--- config.mk ---
export PLATFORM = asap7
export DESIGN_NAME = i2c_master
export DESIGN_NICKNAME = d
export VERILOG_FILES = /design/src/rtl/i2c_master.sv
export SDC_FILE = /design/constraint.sdc
export NUM_CORES = 1
export LEC_CHECK = 0
export CAP_MARGIN = 20
export CORE_MARGIN = 3
export CORE_UTILIZATION = 41
export CORNER = BC
export DETAILED_ROUTE_END_ITERATION = 8
export DONT_BUFFER_PORTS = 1
export PLACE_DENSITY_LB_ADDON = 0.3
export SLEW_MARGIN = 20
export SYNTH_ARGS = -nofsm -noshare
export SYNTH_HDL_FRONTEND = slang
export SYNTH_SLANG_ARGS = --single-unit
--- constraint.sdc ---
# times in ps, capacitances in fF
create_clock -name clk -period 400 [get_ports clk]
set_input_delay 80 -clock clk [delete_from_list [all_inputs] [get_ports clk]]
set_output_delay 80 -clock clk [all_outputs]
set_load 2 [all_outputs]
--- src/rtl/i2c_master.sv ---
// Single-byte I2C register write/read initiator with open-drain output enables.
// Every bus element is a phase of four quarters; SCL/SDA enables are registered.
module i2c_master #(
  parameter int CLK_DIV = 250
) (
  input  logic       clk,
  input  logic       rst_n,
  input  logic       start,
  input  logic       rw,
  input  logic [6:0] slave_addr,
  input  logic [7:0] reg_addr,
  input  logic [7:0] wdata,
  output logic [7:0] rdata,
  output logic       busy,
  output logic       done,
  output logic       ack_err,
  output logic       scl_oe,
  output logic       sda_oe,
  input  logic       sda_i
);

  localparam logic [15:0] CNT_MAX = 16'(CLK_DIV - 1);

  typedef enum logic [3:0] {
    IDLE, START, TX_BYTE, RX_ACK, RSTART, RX_BYTE, TX_NACK, STOP, DONE
  } state_t;

  state_t      state_reg, state_next;
  logic [15:0] cnt_reg, cnt_next;
  logic [1:0]  qtr_reg, qtr_next;
  logic [2:0]  bit_reg, bit_next;
  logic [1:0]  sel_reg, sel_next;
  logic [7:0]  shift_reg, shift_next;
  logic [7:0]  rx_reg, rx_next;
  logic        ack_bit_reg, ack_bit_next;
  logic        rw_reg, rw_next;
  logic [6:0]  addr_reg, addr_next;
  logic [7:0]  reg_addr_reg, reg_addr_next;
  logic [7:0]  wdata_reg, wdata_next;
  logic [7:0]  rdata_reg, rdata_next;
  logic        ack_err_reg, ack_err_next;
  logic        done_reg, done_next;
  logic        scl_reg, scl_next;
  logic        sda_reg, sda_next;
  logic        quarter_end, phase_end;

  always_comb begin
    state_next    = state_reg;
    cnt_next      = cnt_reg;
    qtr_next      = qtr_reg;
    bit_next      = bit_reg;
    sel_next      = sel_reg;
    shift_next    = shift_reg;
    rx_next       = rx_reg;
    ack_bit_next  = ack_bit_reg;
    rw_next       = rw_reg;
    addr_next     = addr_reg;
    reg_addr_next = reg_addr_reg;
    wdata_next    = wdata_reg;
    rdata_next    = rdata_reg;
    ack_err_next  = ack_err_reg;
    done_next     = (state_reg == DONE);
    scl_next      = 1'b0;
    sda_next      = 1'b0;

    quarter_end = (cnt_reg == CNT_MAX);
    phase_end   = quarter_end && (qtr_reg == 2'd3);

    if (state_reg != IDLE && state_reg != DONE) begin
      cnt_next = quarter_end ? 16'd0 : cnt_reg + 16'd1;
      if (quarter_end) qtr_next = qtr_reg + 2'd1;
    end

    // sda_i is sampled on the last cycle of q2, while SCL is high
    if (quarter_end && qtr_reg == 2'd2) begin
      if (state_reg == RX_ACK)  ack_bit_next = sda_i;
      if (state_reg == RX_BYTE) rx_next = {rx_reg[6:0], sda_i};
    end

    case (state_reg)
      IDLE: if (start) begin
        state_next    = START;
        rw_next       = rw;
        addr_next     = slave_addr;
        reg_addr_next = reg_addr;
        wdata_next    = wdata;
        ack_err_next  = 1'b0;
        cnt_next      = 16'd0;
        qtr_next      = 2'd0;
      end
      START: if (phase_end) begin
        state_next = TX_BYTE;
        shift_next = {addr_reg, 1'b0};
        bit_next   = 3'd0;
        sel_next   = 2'd0;
      end
      TX_BYTE: if (phase_end) begin
        if (bit_reg == 3'd7) begin
          state_next = RX_ACK;
        end else begin
          bit_next   = bit_reg + 3'd1;
          shift_next = {shift_reg[6:0], 1'b0};
        end
      end
      RX_ACK: if (phase_end) begin
        bit_next = 3'd0;
        if (ack_bit_reg) begin
          ack_err_next = 1'b1;
          state_next   = STOP;
        end else begin
          case (sel_reg)
            2'd0: begin
              state_next = TX_BYTE;
              shift_next = reg_addr_reg;
              sel_next   = 2'd1;
            end
            2'd1: begin
              if (rw_reg) begin
                state_next = RSTART;
              end else begin
                state_next = TX_BYTE;
                shift_next = wdata_reg;
                sel_next   = 2'd2;
              end
            end
            2'd2:    state_next = STOP;
            default: state_next = RX_BYTE;
          endcase
        end
      end
      RSTART: if (phase_end) begin
        state_next = TX_BYTE;
        shift_next = {addr_reg, 1'b1};
        sel_next   = 2'd3;
        bit_next   = 3'd0;
      end
      RX_BYTE: if (phase_end) begin
        if (bit_reg == 3'd7) state_next = TX_NACK;
        else bit_next = bit_reg + 3'd1;
      end
      TX_NACK: if (phase_end) begin
        state_next = STOP;
        rdata_next = rx_reg;
      end
      STOP:    if (phase_end) state_next = DONE;
      DONE:    state_next = IDLE;
      default: state_next = IDLE;
    endcase

    // Line levels for the quarter about to begin; q0 keeps SDA where it was
    case (state_next)
      START: sda_next = qtr_next[1];
      TX_BYTE: begin
        scl_next = !qtr_next[1];
        sda_next = (qtr_next == 2'd0) ? sda_reg : !shift_next[7];
      end
      RX_ACK, RX_BYTE, TX_NACK: begin
        scl_next = !qtr_next[1];
        sda_next = (qtr_next == 2'd0) ? sda_reg : 1'b0;
      end
      RSTART: begin
        scl_next = !qtr_next[1];
        sda_next = (qtr_next == 2'd0) ? sda_reg : (qtr_next == 2'd3);
      end
      STOP: begin
        scl_next = !qtr_next[1];
        sda_next = (qtr_next == 2'd0) ? sda_reg : (qtr_next != 2'd3);
      end
      default: begin
        scl_next = 1'b0;
        sda_next = 1'b0;
      end
    endcase
  end

  always_ff @(posedge clk) begin
    if (!rst_n) begin
      state_reg    <= IDLE;
      cnt_reg      <= '0;
      qtr_reg      <= '0;
      bit_reg      <= '0;
      sel_reg      <= '0;
      shift_reg    <= '0;
      rx_reg       <= '0;
      ack_bit_reg  <= 1'b0;
      rw_reg       <= 1'b0;
      addr_reg     <= '0;
      reg_addr_reg <= '0;
      wdata_reg    <= '0;
      rdata_reg    <= '0;
      ack_err_reg  <= 1'b0;
      done_reg     <= 1'b0;
      scl_reg      <= 1'b0;
      sda_reg      <= 1'b0;
    end else begin
      state_reg    <= state_next;
      cnt_reg      <= cnt_next;
      qtr_reg      <= qtr_next;
      bit_reg      <= bit_next;
      sel_reg      <= sel_next;
      shift_reg    <= shift_next;
      rx_reg       <= rx_next;
      ack_bit_reg  <= ack_bit_next;
      rw_reg       <= rw_next;
      addr_reg     <= addr_next;
      reg_addr_reg <= reg_addr_next;
      wdata_reg    <= wdata_next;
      rdata_reg    <= rdata_next;
      ack_err_reg  <= ack_err_next;
      done_reg     <= done_next;
      scl_reg      <= scl_next;
      sda_reg      <= sda_next;
    end
  end

  assign busy    = (state_reg != IDLE);
  assign done    = done_reg;
  assign ack_err = ack_err_reg;
  assign rdata   = rdata_reg;
  assign scl_oe  = scl_reg;
  assign sda_oe  = sda_reg;

endmodule
==> metrics.txt, run 1 <==
critical path class reg2reg; critical path data arrival time around 360 ps; Max-Cap Viols 0; instance count of the mapped netlist 460; die height around 18 microns; Layout area overhead 4.490%; worst r2r dst cnt_reg[15]; total die area around 320 sq um; worst hold start rst_n; FILL cells ~670; Worst slew margin between 50% and 60%; Clock Tree Root BUFx4; flip-flop and latch count after synthesis 80; post-synth cell types 33; post-synth net total ~490; largest net degree at the start of global routing 61; LEAKAGE 38.31 nW; Critical Path Fanout Max 12; Total GRT Usage roughly 4.3%; pwr/cell area 10200 nW/um^2; sum of negative setup slack 0 ps; reg2reg path depth 8; DRC viols 0; clock buffer count from CTS 9; top sig layer M5; routed wl M4 around 94 microns; max-slew violations 0; Cell Area, Synth approximately 59 sq um; WL M2 about 450 microns; final WL 1140 microns; dpl hpwl between 800 and 900 microns; Final Hold Slack 34.85 ps; Hold Crit Endpoint bit_reg[1]; ANT cells 0; H-tree depth 3; cell taking the most area after synthesis DFFHQNx1; yosys warns 1; Clock Skew between 3 and 4 ps; CP max stage cell DFFHQNx1; Reg clk slew, reported paths around 19 ps; Post-Place Cells roughly 520; number of buffers added on ports 0; CP Data Required Time around 440 ps; post-CTS sizing 0; final hold vios 0; final cycle utilization of the critical path 77.95%; measured slew at the worst slew-check pin approximately 140 ps; Initial Util 42.65%; Setup crit end kind flip-flop; vias 3914; Crit path top cell by count OR3x1; Top FF cell, synth DFFHQNx1; DIE WIDTH ~18 microns; register area share after synthesis a little under 40%; most frequent cells in the layout DFFHQNx1, NAND2x1, OA211x2; Finish-stage setup viols 0; R2R Setup Slk about 90 ps; core area 138.6 sq um; clk sinks 80; CTS tree built; Tightest Hold Check Type in2reg; Clock Tree Buf Depth 2; Syn Area/Cell roughly 0.13 sq um; CP cell instances AND3x1 -> OR4x1 -> OR5x1 -> OR2x2 -> OR3x1 -> OR3x1 -> XNOR2x1 -> AND2x2; Avg WL per Cell around 2.1 microns; Sequential Area 23.33 sq um; Tmin final roughly 310 ps; final worst slack ~90 ps; worst skew pair latency 49 ps; hold buffer count at CTS 0; result of the run finished, final reports clean; wire length on M3 ~530 microns; pre-CTS WS roughly 87 ps; setup bufs post-CTS 0; max reg flops 16; fin nets 470; Placer Congestion 0.5800; commonest non-fill, non-tap cell in the layout DFFHQNx1; Peak VDD IR 0.002422 V; share of post-route cells with drive strength above 1 between 20% and 30%; post-DR vias/cell around 7.4; multi-input logic area 31.41 sq um; CP Launch Type flip-flop; Crit Reg-Reg Startpoint state_reg[1]; Rows between 40 and 50; largest cells by area after synthesis DFFHQNx1, NAND2x1, OA211x2; first-pass GRT wire length 1821 microns; gr ovfl total 0; CP peak stage delay approximately 64 ps; ANT nets after route 0; number of global-route vias before repair roughly 3600; share of the synthesized area in the top cell type about two fifths; Fmax achieved between 3 and 4 GHz; I/O pins approximately 40; Pre-Repair DR Iteration Count 4; ys async rst share 0%; Util after Layout 44.56%; unrepaired setup endpoints after global routing no; Layout Cells excl Fill 532; Hold Crit Depth 1; First DRT Iteration DRCs between 100 and 150; CP Launch Point state_reg[1]
logic make-up after synthesis:
kind of cell | synth area share, %
flip-flops | 39.48
AND/OR/NAND/NOR | 28.65
AO/OA/AOI/OAI | 22.58
buffers and inverters | 7.377
XOR/XNOR | 1.925
critical path, delay by kind of cell (launching register included):
family           cells  cell delay, ps
XOR/XNOR             1              10
AND/OR/NAND/NOR      7             228
flip-flops           1              64
layer usage:
layer  global-route usage [%]  vias to the layer above
M7                          0                        -
M3                      8.045                      177
M2                      9.200                     2128
M5                      1.868                        0
M1                          -                     1567
M4                      2.183                       42
M6                          0                        0
power by group:
group | total, mW | switching (mW) | internal, mW | leakage, nW
logic | 0.0456 | 0.0226 | 0.0230 | 23.1
clock network | 0.265 | 0.109 | 0.156 | 2.15
registers | 0.319 | 0.00875 | 0.310 | 13.1
total | 0.630 | 0.140 | 0.489 | 38.3
worst max-delay path by stage:
stage                     cells past startpoint     endpoint
after CTS                                     8  cnt_reg[15]
after detailed placement                      8  cnt_reg[15]
after floorplan                              10       sda_oe
final                                         8  cnt_reg[15]
after global placement                        8  cnt_reg[15]
after global routing                          8  cnt_reg[15]
layout make-up:
class | count | area share, %
repair buffers | 2 | 0.2834
clock inverters | 2 | 0.2361
flip-flops and latches | 80 | 37.78
multi-input cells | 305 | 50.86
inverters | 44 | 3.117
clock buffers | 13 | 3.660
well taps | 86 | 4.061
through the flow:
step | cell area [sq um] | power [mW]
6_report | 61.75 | 0.6299
3_3_place_gp | 59.34 | 0.3754
2_1_floorplan | 59.09 | 0.3760
3_5_place_dp | 59.34 | 0.3757
5_1_grt | 61.75 | 0.6445
4_1_cts | 61.75 | 0.6325
synthesized netlist by cell type, drive strengths merged, types with 2 or more instances:
| master | n |
|---|---|
| AO22 | 2 |
| OA211 | 50 |
| DFFHQN | 80 |
| XNOR2 | 6 |
| OR2 | 9 |
| AND2 | 20 |
| NOR2 | 12 |
| AND5 | 3 |
| INV | 44 |
| AO21 | 14 |
| BUF | 31 |
| NAND3 | 2 |
| OAI21 | 6 |
| OR3 | 17 |
| NAND2 | 72 |
| OA21 | 10 |
| AND3 | 27 |
| OR5 | 7 |
| OAI22 | 15 |
| AND4 | 5 |
| OR4 | 10 |
| AOI21 | 9 |
| AO221 | 2 |
| OA22 | 2 |
(Power assumes the default switching activity.)
==> inputs of run 2 (changes only) <==
- ABC_AREA: not set -> 1
- clock period: 400 -> 260 ps (I/O delays scaled with it)
==> run 2 against run 1 <==
Against the previous run: non-clock buffer count up 12; utilization up 0.63 points; maximum frequency up 27%; critical path type unchanged; sequential power up 52%; clock power up 34%; critical endpoint is now sda_oe; cell area up 15%; sequential share of layout area down 5.0 points.
==> metrics.txt, run 2 <==
Worst slew margin between 70% and 80%; Pre-Repair DR Iteration Count 3; Layout area overhead 7.009%; CP peak stage delay approximately 60 ps; Fmax achieved around 4 GHz; yosys warns 1; Critical Path Stages 13; Syn Area/Cell 0.1180 sq um; Avg WL per Cell about 1.9 microns; worst r2r dst sda_oe; flip-flop and latch count after synthesis 80; Clock Skew around 3.5 ps; die height around 19 microns; ANT cells 0; unrepaired setup endpoints after global routing no; Setup crit end kind flip-flop; fin nets roughly 600; Finish-stage setup viols 0; Bufs and invs on worst path 2; Commonest cells post-synth INVx1, DFFHQNx1, NAND2x1; final WL ~1300 microns; clock buffer count from CTS 9; setup bufs post-CTS 0; Clock Tree Root BUFx4; number of global-route vias before repair just over 4000; logic gate share of total power under 10%; critical path data arrival time ~290 ps; commonest non-fill, non-tap cell in the layout INVx1; critical path class reg2reg; Placer Congestion approximately 0.58; Tmin final between 200 and 250 ps; Rows between 40 and 50; most frequent cells in the layout INVx1, DFFHQNx1, NAND2x1; dpl hpwl about 1000 microns; cell taking the most area after synthesis DFFHQNx1; number of buffers added on ports 0; Placed Area between 60 and 70 sq um; Max-Cap Viols 0; first-pass GRT wire length between 2000 and 2500 microns; ANT nets after route 0; I/O pins 41; post-synth cell types 32; final cycle utilization of the critical path between 90% and 100%; R2R Setup Slk approximately 14 ps; CTS tree built; largest cells by area after synthesis DFFHQNx1, OA21x2, NAND2x1; Sw Ratio about a quarter; max reg flops 16; Cell Area, Synth 66.57 sq um; internal power component slightly below 700 uW; FILL cells just over 800; Reg clk slew, reported paths ~21 ps; Peak VDD IR 0.004037 V; post-DR vias/cell between 6 and 7; post-synth net total 592; Critical Path Fanout Max 6; hold buffer count at CTS 0; total die area about 350 sq um; worst skew pair latency between 40 and 50 ps; CP cell instances NOR2x1 -> INVx1 -> NOR2x2 -> OA21x2 -> INVx1 -> NAND2x1 -> AOI21x1 -> NAND2x1 -> NOR2x2 -> OAI21x1 -> OAI21x1 -> NOR2x1 -> AOI21x1; Clock power frac between 30% and 40%; P_sw between 200 and 250 uW; Crit Reg-Reg Startpoint state_reg[0]; pwr/cell area roughly 13000 nW/um^2; fin area around 71 sq um; instance count of the mapped netlist approximately 560; largest net degree at the start of global routing between 60 and 70; reg2reg path depth 13; result of the run finished, final reports clean; crit path to sda_oe; CP Data Required Time approximately 300 ps; sum of negative setup slack 0 ps; total power a little over 900 uW; Top FF cell, synth DFFHQNx1; share of the synthesized area in the top cell type a little over a third; H-tree depth 3; measured slew at the worst slew-check pin approximately 70 ps; max-slew violations 0; DIE WIDTH 18.74 microns; register area share after synthesis around a third; Total GRT Usage 4.598%; LEAKAGE approximately 46 nW; Clock Tree Buf Depth 2; vias about 4500; First DRT Iteration DRCs slightly above 100; Tightest Hold Check Type in2reg; DRC viols 0; CP Launch Type flip-flop; final hold vios 0; core area 157.6 sq um; CP delay by family, top simple AND/OR/NAND/NOR gates; ys async rst share 0%; post-CTS sizing 0; clk sinks 80; Initial Util a little over two fifths; CP Launch Point state_reg[0]; CP max stage cell DFFHQNx1; sequential power share between 50% and 60%; most numerous cell in the Yosys netlist INVx1; share of post-route cells with drive strength above 1 a little under a third; gr ovfl total 0
[run 2: cell count changes after synthesis, sizes merged, moves of 10 or more]
cell / previous run / this run
AO32: 1 / 14
OR3: 17 / 0
OR4: 10 / 0
BUF: 31 / 18
INV: 44 / 113
OA211: 50 / 21
NOR2: 12 / 65
OAI22: 15 / 0
OAI21: 6 / 16
OA21: 10 / 60
[run 2: how the worst min path moves through the flow]
stage                      startpoint               to  cells past startpoint
final                     reg_addr[1]  reg_addr_reg[1]                      1
after global routing      reg_addr[5]  reg_addr_reg[5]                      1
after CTS                 reg_addr[1]  reg_addr_reg[1]                      1
after detailed placement   bit_reg[1]       bit_reg[1]                      2
after global placement     bit_reg[1]       bit_reg[1]                      2
after floorplan            bit_reg[1]       bit_reg[1]                      2
[run 2: stage by stage]
step / hold WS [ps] / utilization, % / setup WS [ps] / std cells
6_report: 3.776 / 45.20 / 13.59 / 668
5_1_grt: 0.08192 / 45.20 / 3.417 / 668
4_1_cts: 2.401 / 45.15 / 14.59 / 667
3_5_place_dp: 44.60 / 43.73 / 10.20 / 651
3_3_place_gp: 44.33 / 43.73 / 10.25 / 651
2_1_floorplan: 43.06 / - / 28.21 / 564
[run 2: cell families (layout without fill, tap and decap cells)]
kind of cell / Yosys count / in the layout / share of synthesized area, %
AOI/OAI and AO/OA: 146 / 146 / 23.59
xor gates and xnor gates: 2 / 2 / 0.4818
buffers and inverters: 131 / 143 / 10.03
DFF: 80 / 80 / 35.04
and+or+nand+nor: 205 / 205 / 30.86
[run 2: power groups by stage]
stage               clock, mW  sequential [mW]  combinational (mW)
floorplan                   0            0.500              0.0858
global placement            0            0.502              0.0848
detailed placement          0            0.502              0.0853
CTS                     0.360            0.484              0.0857
global route            0.376            0.484              0.0900
finish                  0.356            0.484              0.0860
[run 2: per-layer routing]
metal | GRT usage [%] | wire (microns) | vias up
M4 | 1.988 | 116 | 44
M1 | - | - | 1820
M5 | 2.071 | 68 | 0
M3 | 7.962 | 570 | 182
M2 | 10.54 | 543 | 2427
M7 | 0 | 0 | -
M6 | 0 | 0 | 0
[run 2: area by class of cell]
| cell class | count | area, sq um | share of cell area [%] |
|---|---|---|---|
| multi-input cells | 353 | 36.57 | 51.33 |
| well taps | 92 | 2.683 | 3.766 |
| clock buffers | 12 | 1.662 | 2.333 |
| inverters | 113 | 5.205 | 7.307 |
| repair buffers | 14 | 1.210 | 1.699 |
| flip-flops and latches | 80 | 23.33 | 32.75 |
| clock inverters | 4 | 0.5832 | 0.8187 |
